$ cat src/rtl/lstm_pkg.sv
// Shared constants and saturation helpers for the LSTM datapath
// (multiplier-array reduction and gate activation).
package lstm_pkg;
  localparam int WL_DEF = 16;
  localparam int LANES  = 16;

  function automatic logic signed [63:0] sat_max(input int wl);
    return (64'sd1 <<< (wl - 1)) - 64'sd1;
  endfunction

  function automatic logic signed [63:0] sat_min(input int wl);
    return -(64'sd1 <<< (wl - 1));
  endfunction

  // Clamp a wide signed value into wl bits; sat flags a clamp.
  function automatic logic signed [63:0] sat_to_wl(input logic signed [63:0] x,
                                                   input int wl,
                                                   output logic sat);
    logic signed [63:0] r;
    sat = 1'b1;
    if (x > sat_max(wl)) begin
      r = sat_max(wl);
    end else if (x < sat_min(wl)) begin
      r = sat_min(wl);
    end else begin
      r   = x;
      sat = 1'b0;
    end
    return r;
  endfunction
endpackage

$ cat src/rtl/mult_array_accum_if.sv
// Product stream from the multiplier array and reduced result towards activation.
interface mult_array_accum_if import lstm_pkg::*; #(
  parameter int WL = WL_DEF
);
  logic                  flush;
  logic                  in_valid;
  logic                  in_last;
  logic [LANES*WL-1:0]   prod_in;
  logic                  out_valid;
  logic [WL-1:0]         out_data;
  logic                  out_sat;
  logic                  busy;

  modport master (
    output flush, in_valid, in_last, prod_in,
    input  out_valid, out_data, out_sat, busy
  );

  modport slave (
    input  flush, in_valid, in_last, prod_in,
    output out_valid, out_data, out_sat, busy
  );
endinterface

$ cat src/rtl/add_tree_16.sv
// Four-level registered pairwise adder over 16 signed lanes, growing one bit
// per level so nothing is ever truncated; valid/last ride alongside.
module add_tree_16 import lstm_pkg::*; #(
  parameter int WL = WL_DEF
) (
  input  logic                   clk,
  input  logic                   rst_n,
  input  logic                   flush,
  input  logic                   in_valid,
  input  logic                   in_last,
  input  logic [LANES*WL-1:0]    prod,
  output logic signed [WL+3:0]   sum,
  output logic                   sum_valid,
  output logic                   sum_last,
  output logic                   any_valid
);
  logic signed [WL:0]   l1 [LANES/2];
  logic signed [WL+1:0] l2 [LANES/4];
  logic signed [WL+2:0] l3 [LANES/8];
  logic [3:0]           vld;
  logic [3:0]           lst;

  always_ff @(posedge clk or negedge rst_n) begin
    if (!rst_n) begin
      vld <= '0;
      lst <= '0;
      for (int i = 0; i < LANES/2; i++) l1[i] <= '0;
      for (int i = 0; i < LANES/4; i++) l2[i] <= '0;
      for (int i = 0; i < LANES/8; i++) l3[i] <= '0;
      sum <= '0;
    end else begin
      // Data is left to flow during flush; only the valids matter downstream.
      vld <= flush ? 4'b0 : {vld[2:0], in_valid};
      lst <= flush ? 4'b0 : {lst[2:0], in_last};
      for (int i = 0; i < LANES/2; i++)
        l1[i] <= (WL+1)'($signed(prod[2*i*WL +: WL]))
               + (WL+1)'($signed(prod[(2*i+1)*WL +: WL]));
      for (int i = 0; i < LANES/4; i++)
        l2[i] <= (WL+2)'(l1[2*i]) + (WL+2)'(l1[2*i+1]);
      for (int i = 0; i < LANES/8; i++)
        l3[i] <= (WL+3)'(l2[2*i]) + (WL+3)'(l2[2*i+1]);
      sum <= (WL+4)'(l3[0]) + (WL+4)'(l3[1]);
    end
  end

  assign sum_valid = vld[3];
  assign sum_last  = lst[3];
  assign any_valid = |vld;
endmodule

$ cat src/rtl/mult_array_accum.sv
// Row reduction for the matrix-vector product: registers the product beat, sums
// it through add_tree_16, accumulates beats and emits one saturated result per vector.
module mult_array_accum import lstm_pkg::*; #(
  parameter int WL        = WL_DEF,
  parameter int MAX_BEATS = 64
) (
  input  logic            clk,
  input  logic            rst_n,
  mult_array_accum_if.slave bus
);
  localparam int ACC_W = WL + 4 + $clog2(MAX_BEATS);

  logic                     in_v;
  logic                     in_l;
  logic [LANES*WL-1:0]      in_prod;
  logic signed [WL+3:0]     t_sum;
  logic                     t_valid;
  logic                     t_last;
  logic                     t_busy;
  logic signed [ACC_W-1:0]  acc;
  logic signed [ACC_W-1:0]  opnd;
  logic signed [ACC_W-1:0]  sum;
  logic                     first;
  logic [WL-1:0]            sat_val;
  logic                     sat_nxt;
  logic                     out_valid;
  logic [WL-1:0]            out_data;
  logic                     out_sat;

  add_tree_16 #(.WL(WL)) u_tree (
    .clk       (clk),
    .rst_n     (rst_n),
    .flush     (bus.flush),
    .in_valid  (in_v),
    .in_last   (in_l),
    .prod      (in_prod),
    .sum       (t_sum),
    .sum_valid (t_valid),
    .sum_last  (t_last),
    .any_valid (t_busy)
  );

  always_comb begin
    sat_nxt = 1'b0;
    opnd    = first ? '0 : acc;
    sum     = opnd + ACC_W'(t_sum);
    sat_val = WL'(sat_to_wl(64'(sum), WL, sat_nxt));
  end

  always_ff @(posedge clk or negedge rst_n) begin
    if (!rst_n) begin
      in_v      <= 1'b0;
      in_l      <= 1'b0;
      in_prod   <= '0;
      acc       <= '0;
      first     <= 1'b1;
      out_valid <= 1'b0;
      out_data  <= '0;
      out_sat   <= 1'b0;
    end else if (bus.flush) begin
      in_v      <= 1'b0;
      in_l      <= 1'b0;
      acc       <= '0;
      first     <= 1'b1;
      out_valid <= 1'b0;
    end else begin
      in_v      <= bus.in_valid;
      in_l      <= bus.in_valid & bus.in_last;
      in_prod   <= bus.prod_in;
      out_valid <= 1'b0;
      if (t_valid) begin
        if (t_last) begin
          out_data  <= sat_val;
          out_sat   <= sat_nxt;
          out_valid <= 1'b1;
          acc       <= '0;
          first     <= 1'b1;
        end else begin
          acc       <= sum;
          first     <= 1'b0;
        end
      end
    end
  end

  assign bus.out_valid = out_valid;
  assign bus.out_data  = out_data;
  assign bus.out_sat   = out_sat;
  assign bus.busy      = in_v | t_busy | ~first;
endmodule

$ cat src/flat_wrapper.sv
// flat-port wrapper written by rule: the top's interface ports become plain ports
module mult_array_accum_flat import lstm_pkg::*;
#(
  parameter int WL        = WL_DEF,
  parameter int MAX_BEATS = 64
)
  (clk, rst_n, bus_flush, bus_in_valid, bus_in_last, bus_prod_in, bus_out_valid, bus_out_data, bus_out_sat, bus_busy);
  mult_array_accum_if #(.WL(WL)) bus_i ();
  input  logic clk;
  input  logic rst_n;
  input wire logic [$bits(bus_i.flush)-1:0] bus_flush;
  input wire logic [$bits(bus_i.in_valid)-1:0] bus_in_valid;
  input wire logic [$bits(bus_i.in_last)-1:0] bus_in_last;
  input wire logic [$bits(bus_i.prod_in)-1:0] bus_prod_in;
  output wire logic [$bits(bus_i.out_valid)-1:0] bus_out_valid;
  output wire logic [$bits(bus_i.out_data)-1:0] bus_out_data;
  output wire logic [$bits(bus_i.out_sat)-1:0] bus_out_sat;
  output wire logic [$bits(bus_i.busy)-1:0] bus_busy;
  assign bus_i.flush = bus_flush;
  assign bus_i.in_valid = bus_in_valid;
  assign bus_i.in_last = bus_in_last;
  assign bus_i.prod_in = bus_prod_in;
  assign bus_out_valid = bus_i.out_valid;
  assign bus_out_data = bus_i.out_data;
  assign bus_out_sat = bus_i.out_sat;
  assign bus_busy = bus_i.busy;
  mult_array_accum #(.WL(WL), .MAX_BEATS(MAX_BEATS)) u_core (.clk(clk), .rst_n(rst_n), .bus(bus_i));
endmodule
$ cat config.mk
export PLATFORM = asap7
export DESIGN_NAME = mult_array_accum_flat
export DESIGN_NICKNAME = d
export VERILOG_FILES = /design/src/rtl/lstm_pkg.sv /design/src/rtl/mult_array_accum_if.sv /design/src/rtl/add_tree_16.sv /design/src/rtl/mult_array_accum.sv /design/src/flat_wrapper.sv
export SDC_FILE = /design/constraint.sdc
export NUM_CORES = 1
export LEC_CHECK = 0
export BUFFER_PORTS_ARGS = -buffer_cell BUFx2_ASAP7_75t_R
export CELL_PAD_IN_SITES_DETAIL_PLACEMENT = 1
export CELL_PAD_IN_SITES_GLOBAL_PLACEMENT = 2
export CORE_MARGIN = 2
export CORE_UTILIZATION = 46
export CORNER = BC
export CTS_CLUSTER_DIAMETER = 25
export CTS_CLUSTER_SIZE = 24
export DETAILED_ROUTE_END_ITERATION = 10
export PLACE_DENSITY_LB_ADDON = 0.1
export SLEW_MARGIN = 20
export SYNTH_ARGS = -nofsm -noshare
export SYNTH_HDL_FRONTEND = slang
export SYNTH_HIERARCHICAL = 1
export SYNTH_MINIMUM_KEEP_SIZE = 0
export SYNTH_SLANG_ARGS = --single-unit
$ cat constraint.sdc
# times in ps, capacitances in fF
create_clock -name clk -period 940 [get_ports clk]
set_input_delay 188 -clock clk [delete_from_list [all_inputs] [get_ports clk]]
set_output_delay 188 -clock clk [all_outputs]
set_load 5 [all_outputs]
* Word-level counts from Yosys, hierarchy flattened
Index checks and enable logic that the tools add are counted.
** Storage, ports and cells
- Bits of input ports :: 261
- Register bits after elaboration :: 577
- Output and inout bits :: 19
** Operators by class
- Add/sub/neg operators :: 16
- Reduce and logical (&&, ||, !) cells :: 3
- Muxes and demuxes :: 17
- Order comparisons :: 2
- Bitwise operators :: 5
** Operators with widths (number)
- adder 16 x 16 -> 17 bit :: 8
- 2-to-1 mux 26 bit :: 4
- adder 17 x 17 -> 18 bit :: 4
- adder 18 x 18 -> 19 bit :: 2
- 2-to-1 mux 16 bit :: 2
- adder 26 x 20 -> 26 bit :: 1
- > comparator 26 x 16 -> 1 bit (second input constant) :: 1
- less-than comparator 26 x 16 -> 1 bit (second input constant) :: 1
- adder 19 x 19 -> 20 bit :: 1
- 2-to-1 mux 1 bit :: 9
- 2-to-1 mux 4 bit :: 2
- OR reduction 4 bit :: 1
- AND reduction 3 bit :: 1
- NOT 1 bit :: 2
- OR 1 bit :: 2
- nonzero test 2 bit :: 1
- bitwise AND 1 bit :: 1

* Longest topological paths before layout
Gate-level depths: netlist of run 1.
- Depth after elaboration :: 5
- Depth in mapped cells :: 20

* Cells and area by module
Netlist of run 1, hierarchy kept.
** Modules (own cells, without submodules)
- add_tree_16 :: instances 1, cells each 1835, sequential area each 103.868 µm², area each 288.844 µm²
- mult_array_accum :: instances 1, cells each 1654, sequential area each 114.861 µm², area each 228.775 µm²

* Worst setup path before layout of run 1
OpenSTA, ideal clock, no wires.
- Path kind :: reg2reg
- Start point :: register u_core.first
- End point :: register u_core.out_data[10], in the netlist u_core/bus.out_data[10]
- Clock period less this slack :: 500.0 ps
- Stages on the path, launching flop included :: 20
- Path slack :: 440.0 ps
- Arrival time :: 485.4 ps
- Cell sequence :: DFFASRHQNx1 > BUFx2 > BUFx2 > BUFx2 > BUFx2 > AND2x2 > NAND2x1 > FAx1 > OR2x2 > OA211x2 > AO221x1 > OA21x2 > OA211x2 > OA31x2 > XNOR2x2 > OR4x1 > OR5x1 > OAI21x1 > BUFx6f > AO22x2
** On the way
- Cells in the longest elaborated chain, start to end :: 5
** Ends and longest elaborated chain
- from (decl) :: RTL line mult_array_accum.sv:23 : logic first;
- from (signal assigned) :: RTL line mult_array_accum.sv:56 : first <= 1'b1;
- from (signal assigned) :: RTL line mult_array_accum.sv:64 : first <= 1'b1;
- from (signal assigned) :: RTL line mult_array_accum.sv:77 : first <= 1'b1;
- 2-to-1 mux 26 bit (*) :: RTL line mult_array_accum.sv:45 : opnd = first ? '0 : acc;
- adder 26 x 20 -> 26 bit (*) :: RTL line mult_array_accum.sv:46 : sum = opnd + ACC_W'(t_sum);
- less-than comparator 26 x 16 -> 1 bit :: RTL line lstm_pkg.sv:23 : end else if (x < sat_min(wl)) begin
- 2-to-1 mux 16 bit :: RTL line lstm_pkg.sv:23
- 2-to-1 mux 16 bit (*) :: RTL line lstm_pkg.sv:21 : if (x > sat_max(wl)) begin
- to (signal assigned) :: RTL line mult_array_accum.sv:73 : out_data <= sat_val;
- to (decl) :: RTL line mult_array_accum.sv:27 : logic [WL-1:0] out_data;
Mark *: on every way between the ends. The rest lies on a longest branch, timed or not.
A chain may end at the register's enable or synchronous reset.

* Worst setup path after layout of run 1
- Start point :: register u_core.first
- End point :: register u_core.out_data[13], in the netlist u_core/bus.out_data[13]
Same word-level chain as after synthesis.

==> results by group, run 1 <==
Run status
  • Outcome: completed

STA
  • Final min period: approximately 520 ps
  • Final hold violations: 0
  • Final slew viol count: 0
  • Setup TNS: 0 ps
  • Slew @ Worst Pin: just under 200 ps
  • RSZ-0062 raised after global routing: false
  • Max Clk Rate: just under 2 GHz
  • Worst rel slew slack: 38.5%
  • # setup viols final: 0
  • Tcrit/Tclk final: between 50% and 60%
  • Layout Skew: 10.8 ps

Clock network
  • Clk sinks: roughly 580
  • H-tree levels: 1
  • Hold buffers post-CTS: 0
  • Maximum clock path buffer count: 3
  • Post-CTS Repair Setup Buffers: 0
  • CTS Buf Count: 28
  • Clock transition at the registers of the reported paths: 15 ps
  • Latest clock arrival within the worst-skew pair: 81 ps
  • CTS tree: built
  • Post_cts resized: 0
  • Root buffer cell: BUFx8

Route
  • DR iter-0 viols: approximately 800
  • Vias per cell: about 7
  • Routed via count: ~32000
  • DRT antenna net count: 0
  • First drt pass iteration count: 4
  • Avg WL per Cell: around 2.3 um
  • Drt drc: 0
  • Routed wire length: between 10000 and 15000 um

Setup path
  • Crit path required time: between 1000 and 1500 ps
  • Worst Reg-to-Reg Cells: 12
  • CP Capture Type: register
  • Crit path kind: register to register
  • Critical-path maximum fanout: between 40 and 50
  • Data arrival time of the critical path: 582 ps
  • Max stage delay on crit path: slightly above 90 ps
  • Startpoint types: register
  • Crit-path slowest cell: DFFASRHQNx1
  • Critical Path Most Common Cell: OA221x2
  • CP cell instances: INVx4, OR3x1, AO221x1, NAND2x1, AOI221x1, OA221x2, OA221x2, XNOR2x1, OR4x1, OR5x1, OAI21x1, AO22x2

Global routing
  • Vias in the first global route: 30287
  • Overall global routing resource usage: 8.85%
  • Largest net degree at the start of global routing: 113
  • Busiest grt layer: M2
  • GR Overflow Total: 0
  • M4 Usage GRT: 2.11%
  • M2 Use GR: around 20%
  • M3 global-route usage: a little under a fifth
  • Global-route wire length before repair: roughly 16000 um

Final layout
  • Finished Cell Area: a little under 600 um2
  • Layout net count: between 4000 and 5000
  • Most frequent cells in the layout: 577 x DFFASRHQNx1, 577 x TIEHIx1, 456 x INVx1, 422 x AND2x2, 381 x AO21x1
  • Synth-to-Final Area Change: 11.7%
  • N_diodes: 0
  • Layout cell share with drive strength beyond 1: between 40% and 50%

Power
  • Peak VDD IR: 3.43 mV
  • Switch Pwr: between 1.5 and 2 mW
  • Power Density: ~7600 nW/um2
  • Lkg Pwr: 330 nW
  • Combinational cell fraction of total power: approximately 56%
  • Pint: about 2.8 mW
  • Clock share of power: a little over an eighth
  • Reg power frac: between 30% and 40%
  • Switching share of power: between 30% and 40%

Floorplanning
  • Placeable core area: approximately 1100 um2
  • Die Wd: between 30 and 40 um
  • Initial Util: around 47%
  • Io pins: 280
  • Die height: 37.5 um
  • Die Footprint: around 1400 um2
  • Row cnt: 123

Placement
  • IO buf count: between 200 and 300
  • Routability Congestion: ~0.56
  • Post-DP HPWL: approximately 8300 um
  • Placed Area: 567 um2

Logic synthesis
  • Synth cell types: 48
  • Fraction of the yosys area taken by sequential cells: ~42%
  • Compound-gate portion of the synthesized area: 16.0%
  • Adder-Cell Fraction of Synth Area: under 10%
  • Fraction of synthesized cell area in xor and xnor cells: between 10 and 15%
  • Area of the mapped netlist: approximately 520 um2
  • Synth warnings: 34
  • FFs w/ async S/R, synth: 100%
  • Cells after synthesis: 3489
  • Primary FF master, synth: DFFASRHQNx1
  • Post-synthesis simple-gate area fraction: 15.3%
  • Syn Area/Cell: approximately 0.15 um2
  • Largest family of logic cells by synthesized area: compound AO/OA/AOI/OAI gates
  • Synth Register Bits: approximately 580

Worst hold path
  • Min-Delay Path Depth: 1
  • Worst hold path class: register to register

Flow run
  • Max-capacitance violation count: 0
final cells by class:
cell class / instances / area, um2
fillers: 7498 / 534
multi-input cells: 2360 / 272
flip-flops and latches: 577 / 219
tie cells: 577 / 25.2
repair buffers: 298 / 23.6
inverters: 458 / 20.1
well taps: 308 / 8.98
clock buffers: 30 / 8.94
clock inverters: 1 / 0.437
critical path, delay by kind of cell, from the launching register on:
| kind | cells | cell delay (ps) |
|---|---|---|
| flops | 1 | 92 |
| xor+xnor | 1 | 22 |
| buf+inv | 1 | 41 |
| simple gates | 4 | 124 |
| compound gates | 6 | 180 |
logic make-up (layout without fill, tap and decap cells):
| family | Yosys count | in the layout |
|---|---|---|
| buf+inv | 550 | 787 |
| xor+xnor | 470 | 470 |
| fa+ha+maj | 244 | 244 |
| other cells | 2 | 577 |
| compound gates | 757 | 757 |
| flops | 577 | 577 |
| simple gates | 889 | 889 |
power by group through the flow:
stage	sequential (mW)	combinational [mW]	clock [mW]
2_1_floorplan	1.35	2.23	0
3_3_place_gp	1.39	2.46	0
3_5_place_dp	1.40	2.46	0
4_1_cts	1.38	2.47	0.598
5_1_grt	1.39	2.56	0.621
6_report	1.37	2.45	0.584
registers in the layout, summed over array words and instances, names as in the netlist:
signal                flops
u_core/u_tree/l1        136
u_core/bus.out_data      16
u_core/u_tree/vld         4
u_core/in_prod          256
u_core/acc               26
u_core/u_tree/sum        20
u_core/in_v               1
u_core/in_l               1
u_core/u_tree/lst         4
u_core/u_tree/l3         38
u_core/u_tree/l2         72
u_core/bus.out_sat        1
u_core/bus.out_valid      1
u_core/first              1
final timing paths:
check                                startpoint                      end  slack [ps]
hold reg to reg            u_core/u_tree/lst[0]     u_core/u_tree/lst[1]          33
min in group asynchronous                 rst_n       u_core/in_prod[99]         103
setup reg to reg                   u_core/first  u_core/bus.out_data[13]         424
hold / removal             u_core/u_tree/lst[0]     u_core/u_tree/lst[1]          33
setup / recovery                   u_core/first  u_core/bus.out_data[13]         424
max in group asynchronous                 rst_n      u_core/in_prod[246]         625
per-layer routing:
layer	routed length [um]	share of wire, %
M2	4210	40
M3	5280	50
M4	648	6.1
M5	436	4.1
M6	0	0
M7	0	0
synth_stat cells, types with 3 or more instances:
cell         instances  area [um2]
AND2x2             422        36.9
AND3x1              52        4.55
AND4x1              27        2.76
AO21x1             381        33.3
AO221x1             25        3.65
AO222x2              3       0.525
AO22x1              17        2.23
AO22x2              10        1.46
AO31x2               5        1.17
AO32x1              18        2.10
AOI211x1            12        2.10
AOI21x1             30        3.50
AOI221x1             3       0.612
AOI22x1              5       0.729
BUFx2               88        6.42
DFFASRHQNx1        577         219
FAx1                31        6.33
INVx1              457        20.0
MAJx2              213        27.9
NAND2x1            126        11.0
NAND3x1              4       0.642
NOR2x1              35        3.06
NOR3x1               3       0.481
OA211x2             58        6.77
OA21x2             108        11.0
OA221x2             12        2.80
OA22x2              16        2.33
OA31x2              10        2.19
OAI21x1             18        2.10
OAI22x1             22        3.21
OR2x2              131        11.5
OR2x4                6       0.700
OR3x1               59        5.16
OR4x1               15        1.53
OR5x1                6       0.700
XNOR2x1             17        2.97
XNOR2x2            214        34.3
XOR2x2             239        38.3
stage by stage:
stage	total power, mW	hold WS [ps]	instances	util, %	setup slack [ps]
detailed placement	3.86	33.2	4573	51.0	449
finish	4.41	33.0	4609	52.0	424
global route	4.57	33.7	4609	52.0	408
floorplan	3.58	32.6	4064	-	440
global placement	3.85	32.7	4573	51.0	454
CTS	4.44	31.2	4604	51.8	439
No activity file was read; power rests on OpenSTA's default activity.
==> run 2: changes to the inputs <==
- CORE_UTILIZATION: 46 -> 43
- clock period: 940 -> 480 ps (I/O delays scaled with it)
==> run 2 against run 1 <==
  * Clock skew decreased by 0.89 ps
  * Final area increased by 0.14%
  * Clock power increased by 97%
  * Hold slack got worse by 13 ps
  * Count of clock-buffer cells in the layout unchanged
  * Core utilization decreased by 3.2 points
  * Sequential power increased by 96%
  * Die area increased by 6.2%
  * Critical path type unchanged
  * Largest cell class unchanged
==> results by group, run 2 (same netlist as run 1, synthesis figures left out) <==
Global routing
  • Vias in the first global route: 30430
  • Overall global routing resource usage: between 8 and 9%
  • Largest net degree at the start of global routing: around 100
  • Global-route wire length before repair: about 17000 um
  • GR Overflow Total: 0

Setup path
  • R2R Setup Slk: about 16 ps
  • Worst Reg-to-Reg Cells: 12
  • Critical-path maximum fanout: 56
  • Data arrival time of the critical path: around 530 ps
  • Setup crit start: u_core/first
  • Startpoint types: register
  • Crit path kind: register to register
  • Critical R2R Capture: u_core/bus.out_data[0]
  • RR Startpoint: u_core/first
  • Crit path to: u_core/bus.out_data[0]
  • CP Capture Type: register
  • Crit path required time: about 540 ps

STA
  • Final min period: ~460 ps
  • Max Clk Rate: approximately 2.2 GHz
  • WHS: 20.2 ps
  • Tcrit/Tclk final: 96.7%
  • RSZ-0062 raised after global routing: false
  • Worst rel slew slack: between 40% and 50%
  • # setup viols final: 0
  • Layout Skew: slightly below 10 ps
  • Final hold violations: 0
  • Slew @ Worst Pin: roughly 170 ps
  • Final slew viol count: 0
  • Setup TNS: 0 ps

Floorplanning
  • Die Wd: between 30 and 40 um
  • Die Footprint: approximately 1500 um2
  • Die height: between 30 and 40 um
  • Row cnt: ~130
  • Io pins: between 200 and 300
  • Initial Util: between 40% and 50%
  • Placeable core area: about 1200 um2

Route
  • First drt pass iteration count: 4
  • Routed wire length: roughly 11000 um
  • Vias per cell: approximately 7.0
  • Drt drc: 0
  • DRT antenna net count: 0
  • Avg WL per Cell: 2.34 um
  • Routed via count: 32349
  • DR iter-0 viols: 747

Final layout
  • Max reg flops: 256
  • Synth-to-Final Area Change: 11.8%
  • Most frequent cells in the layout: 577 x DFFASRHQNx1, 577 x TIEHIx1, 456 x INVx1, 422 x AND2x2, 381 x AO21x1
  • Largest registers: u_core/in_prod x256, u_core/u_tree/l1 x136, u_core/u_tree/l2 x72
  • N_diodes: 0
  • Layout net count: around 4600
  • Top reg by flops: u_core/in_prod
  • Util after Layout: between 40 and 50%
  • Layout cell share with drive strength beyond 1: about two fifths
  • Finished Cell Area: slightly below 600 um2

Clock network
  • Post-CTS Repair Setup Buffers: 0
  • Clock transition at the registers of the reported paths: about 16 ps
  • H-tree levels: 1
  • Maximum clock path buffer count: 3
  • Latest clock arrival within the worst-skew pair: 81 ps
  • CTS Buf Count: 28
  • CTS tree: built
  • Hold buffers post-CTS: 0
  • Post_cts resized: 0
  • Root buffer cell: BUFx8
  • Clk sinks: between 500 and 600

Run status
  • Outcome: completed

Power
  • Clock share of power: between 10% and 20%
  • Combinational cell fraction of total power: a little under three fifths
  • Peak VDD IR: between 5 and 6 mV
  • Switch Pwr: between 3 and 4 mW
  • Reg power frac: a little over 30%
  • Lkg Pwr: between 300 and 400 nW
  • Power Density: 14900 nW/um2
  • Pint: roughly 5.6 mW
  • Switching share of power: 35.5%

Placement
  • IO buf count: around 280
  • Post-DP HPWL: about 8600 um
  • Placed Area: between 500 and 600 um2
  • Routability Congestion: ~0.55

Flow run
  • Max-capacitance violation count: 0

Worst hold path
  • Worst hold path class: input pin to async pin
-- run 2: metrics by stage --
step           setup slack [ps]  instances  total power, mW
5_1_grt                    5.90       4631             8.96
4_1_cts                    44.6       4630             8.71
6_report                   16.1       4631             8.64
3_5_place_dp               48.6       4599             7.56
3_3_place_gp               52.0       4599             7.55
2_1_floorplan              1.83       4064             7.00
-- run 2: per-layer routing --
metal | part of all wire, % | routed length (um) | GRT usage, %
M2 | 41 | 4420 | 19.9
M5 | 4.0 | 435 | 1.96
M4 | 5.5 | 598 | 1.89
M6 | 0 | 0 | 0
M3 | 50 | 5400 | 17.8
M7 | 0 | 0 | 0
-- run 2: worst min-delay path by stage --
| stage | to | slack (ps) | cells after the start |
|---|---|---|---|
| 6_report | u_core/in_prod[99] | 20 | 1 |
| 5_1_grt | u_core/in_prod[100] | 13 | 1 |
| 4_1_cts | u_core/in_prod[100] | 12 | 1 |
| 3_5_place_dp | u_core/u_tree/lst[3] | 33 | 1 |
| 3_3_place_gp | u_core/u_tree/lst[2] | 33 | 1 |
| 2_1_floorplan | u_core/u_tree/lst[1] | 33 | 1 |
-- run 2: cell type report --
class                   instances  area [um2]
clock inverters                 1       0.437
clock buffers                  30        8.94
well taps                     318        9.27
repair buffers                310        24.2
fillers                      7700         608
tie cells                     577        25.2
multi-input cells            2360         272
flip-flops and latches        577         219
inverters                     458        20.1
-- run 2: critical path: stages (launching register included) --
cell and delay (ps):
DFFASRHQNx1 59, BUFx6f 28, AO21x1 36, AO221x1 25
NAND2x1 23, OAI21x1 13, OA221x2 34, OA221x2 32
XNOR2x1 22, OR4x1 26, OR5x1 38, OAI21x1 39
AO22x1 27
-- run 2: power groups by stage --
stage | combinational (mW) | clock, mW | sequential, mW
floorplan | 4.36 | 0 | 2.64
global placement | 4.82 | 0 | 2.73
detailed placement | 4.83 | 0 | 2.73
CTS | 4.84 | 1.18 | 2.69
global route | 5.02 | 1.22 | 2.72
finish | 4.81 | 1.15 | 2.68
==> run 3: changes to the inputs <==
- ABC_AREA: not set -> 1
- CORE_UTILIZATION: 43 -> 42
==> run 3 against run 2 <==
  * Die area grew 9.0%
  * Clock skew rose by 0.83 ps
  * Clock power barely moved
  * Synthesized cell count grew 17%
  * Core utilization shrank 1.7 points
  * Final area rose by 6.8%
  * Hold slack got worse by 2.3 ps
  * Sequential share of layout area fell by 2.4 points
  * Global-route usage is 0.48 points lower
  * Cell count rose by 13%
  * First-iteration DRC count down 8.2%
  * Largest cell class unchanged
  * Highest routed layer unchanged
==> results by group, run 3 <==
Run status
  • Outcome: completed

Logic synthesis
  • Primary FF master, synth: DFFASRHQNx1
  • Synth cell types: between 40 and 50
  • Cells after synthesis: 4068
  • Top area cells in the synthesized netlist: DFFASRHQNx1 39%, NOR2x1 9.6%, XOR2x2 7.4%, NAND2x1 5.8%, AO21x1 5.7%
  • Synth warnings: 34
  • Synth Register Bits: 577
  • Top cell type's share of synthesized area: 39.3%
  • Area of the mapped netlist: around 560 um2
  • Top post-synthesis cells by count: 688 x INVx1, 613 x NOR2x1, 577 x DFFASRHQNx1
  • Syn Area/Cell: 0.137 um2
  • Post-synth top area cell: DFFASRHQNx1
  • Fraction of the yosys area taken by sequential cells: approximately 39%
  • Most common cell in the synthesized netlist: INVx1
  • FFs w/ async S/R, synth: between 90% and 100%

STA
  • RSZ-0062 raised after global routing: false
  • Final hold violations: 0
  • WHS: 18.0 ps
  • Worst rel slew slack: 17.0%
  • Slew @ Worst Pin: about 270 ps
  • Final min period: 427 ps
  • # setup viols final: 0
  • Tcrit/Tclk final: about nine tenths
  • Final WS setup: around 53 ps
  • Final slew viol count: 0
  • Layout Skew: 10.7 ps
  • Setup TNS: 0 ps
  • Max Clk Rate: ~2.3 GHz

Final layout
  • Most frequent cells in the layout: 687 x INVx1, 613 x NOR2x1, 577 x DFFASRHQNx1, 577 x TIEHIx1, 366 x NAND2x1
  • Fillers: 8796
  • N_diodes: 0
  • Final cell count without fillers: between 5000 and 6000
  • Layout net count: between 5000 and 6000
  • Top reg by flops: u_core/in_prod
  • Commonest non-fill, non-tap cell in the layout: INVx1
  • Util after Layout: 47.1%
  • Finished Cell Area: approximately 600 um2
  • Synth-to-Final Area Change: 11.1%
  • Max reg flops: 256
  • Largest registers: u_core/in_prod x256, u_core/u_tree/l1 x136, u_core/u_tree/l2 x72
  • Layout cell share with drive strength beyond 1: a little over a fifth

Floorplanning
  • Die height: between 40 and 50 um
  • Initial Util: 42.4%
  • Placeable core area: ~1300 um2
  • Row cnt: about 130
  • Die Footprint: approximately 1600 um2
  • Io pins: 280
  • Die Wd: 40.4 um

Route
  • Avg WL per Cell: 2.08 um
  • M3 wire len: 5430 um
  • Routed via count: approximately 33000
  • Total length of routed M4 wires: between 500 and 600 um
  • DR iter-0 viols: 686
  • Vias per cell: roughly 6.4
  • Drt drc: 0
  • Routed wire length: around 11000 um
  • First drt pass iteration count: 4
  • DRT antenna net count: 0
  • Wl on M2: 4530 um

Clock network
  • Post_cts resized: 0
  • Latest clock arrival within the worst-skew pair: 83 ps
  • Post-CTS Repair Setup Buffers: 0
  • Clk sinks: between 500 and 600
  • CTS Buf Count: 28
  • H-tree levels: 1
  • Maximum clock path buffer count: 3
  • CTS tree: built
  • Clock transition at the registers of the reported paths: 19 ps
  • Hold buffers post-CTS: 0
  • Root buffer cell: BUFx8

Power
  • Combinational cell fraction of total power: around 60%
  • Total power: approximately 9.3 mW
  • Pint: around 5.3 mW
  • Switching share of power: a little over two fifths
  • Clock share of power: 12.2%
  • Switch Pwr: 4.05 mW
  • Lkg Pwr: between 300 and 400 nW
  • Reg power frac: between 20% and 30%
  • Power Density: approximately 15000 nW/um2
  • Peak VDD IR: a little under 7 mV

Setup path
  • Critical-path maximum fanout: 18
  • Crit path required time: 542 ps
  • Data arrival time of the critical path: 489 ps
  • Startpoint types: register
  • Buffers & Inverters on Critical Path: 2
  • Max stage delay on crit path: roughly 82 ps
  • CP cell instances: BUFx6f, NAND2x2, XOR2x2, NAND2x2, NOR2x2, INVx1, OAI21x1, OAI21x1, NAND2x1, AO21x1, XOR2x2, NAND2x2, OAI21x1, AOI21x1
  • CP Capture Type: register
  • Largest delay share family, worst path: compound AO/OA/AOI/OAI gates
  • Crit-path slowest cell: DFFASRHQNx1
  • Crit path kind: register to register

Worst hold path
  • Worst hold path class: input pin to async pin

Placement
  • IO buf count: 279
  • Place WS: between 60 and 70 ps
  • DP Cell Count: 5217
  • Routability Congestion: about 0.55
  • Placed Area: 608 um2
  • Post-DP HPWL: 9030 um

Global routing
  • Vias in the first global route: ~33000
  • Global-route wire length before repair: ~17000 um
  • Overall global routing resource usage: a little over 8%
  • GR Overflow Total: 0
  • Largest net degree at the start of global routing: 92

Flow run
  • Max-capacitance violation count: 0
## run 3: cell types whose count changed after synthesis, moves of 68 or more
cell and delta:
AOI21x1 +220, OA21x2 -68, AND2x2 -307, MAJx2 -185, XNOR2x2 -110, OR2x2 -113, NAND2x1 +240, INVx1 +231
NOR2x1 +578, OAI21x1 +197
## run 3: cell families after synthesis
| family | synth area share, % |
|---|---|
| flip-flops | 39.3 |
| other | 0.0157 |
| AO/OA/AOI/OAI | 17.3 |
| XOR/XNOR | 12.6 |
| AND/OR/NAND/NOR | 21.8 |
| buffers and inverters | 7.20 |
| adder cells (fa/ha/maj) | 1.80 |
## run 3: routing by layer
layer / part of all wire [%] / global-route usage (%) / up-vias
M7: 0 / 0 / -
M1: - / - / 13415
M4: 5.5 / 1.85 / 224
M6: 0 / 0 / 0
M2: 41 / 19.2 / 19016
M5: 3.3 / 1.38 / 0
M3: 50 / 16.8 / 815
## run 3: area by class of cell
cell class              instances  area (um2)  share of cell area (%)
multi-input cells            2676         297                    48.1
flip-flops and latches        577         219                    35.4
inverters                     738        33.2                    5.37
tie cells                     577        25.2                    4.08
repair buffers                314        24.4                    3.95
well taps                     336        9.80                    1.58
clock buffers                  30        8.94                    1.45
clock inverters                 1       0.437                  0.0708
## run 3: worst reg2reg max path, stage by stage (launching register included)
cell	delay (ps)
DFFASRHQNx1	82
BUFx6f	37
NAND2x2	35
XOR2x2	29
NAND2x2	13
NOR2x2	12
INVx1	10
OAI21x1	15
OAI21x1	23
NAND2x1	10
AO21x1	18
XOR2x2	25
NAND2x2	12
OAI21x1	50
AOI21x1	37
## run 3: worst paths after layout
| check | from | to | slack (ps) | cells past startpoint |
|---|---|---|---|---|
| setup / recovery | u_core/first | u_core/bus.out_sat | 53 | 14 |
| min in group clk | bus_prod_in[21] | u_core/in_prod[21] | 23 | 2 |
| hold reg to reg | u_core/u_tree/lst[1] | u_core/u_tree/lst[2] | 33 | 1 |
| setup reg to reg | u_core/first | u_core/bus.out_sat | 53 | 14 |
| max in group asynchronous | rst_n | u_core/in_prod[39] | 301 | 2 |
| hold / removal | rst_n | u_core/in_prod[220] | 18 | 1 |
## run 3: power groups by stage
stage	clock [mW]	combinational [mW]	sequential, mW
after CTS	1.18	5.56	2.71
final	1.14	5.50	2.70
after global routing	1.23	5.80	2.73
after floorplan	0	5.01	2.67
after detailed placement	0	5.55	2.75
after global placement	0	5.53	2.75
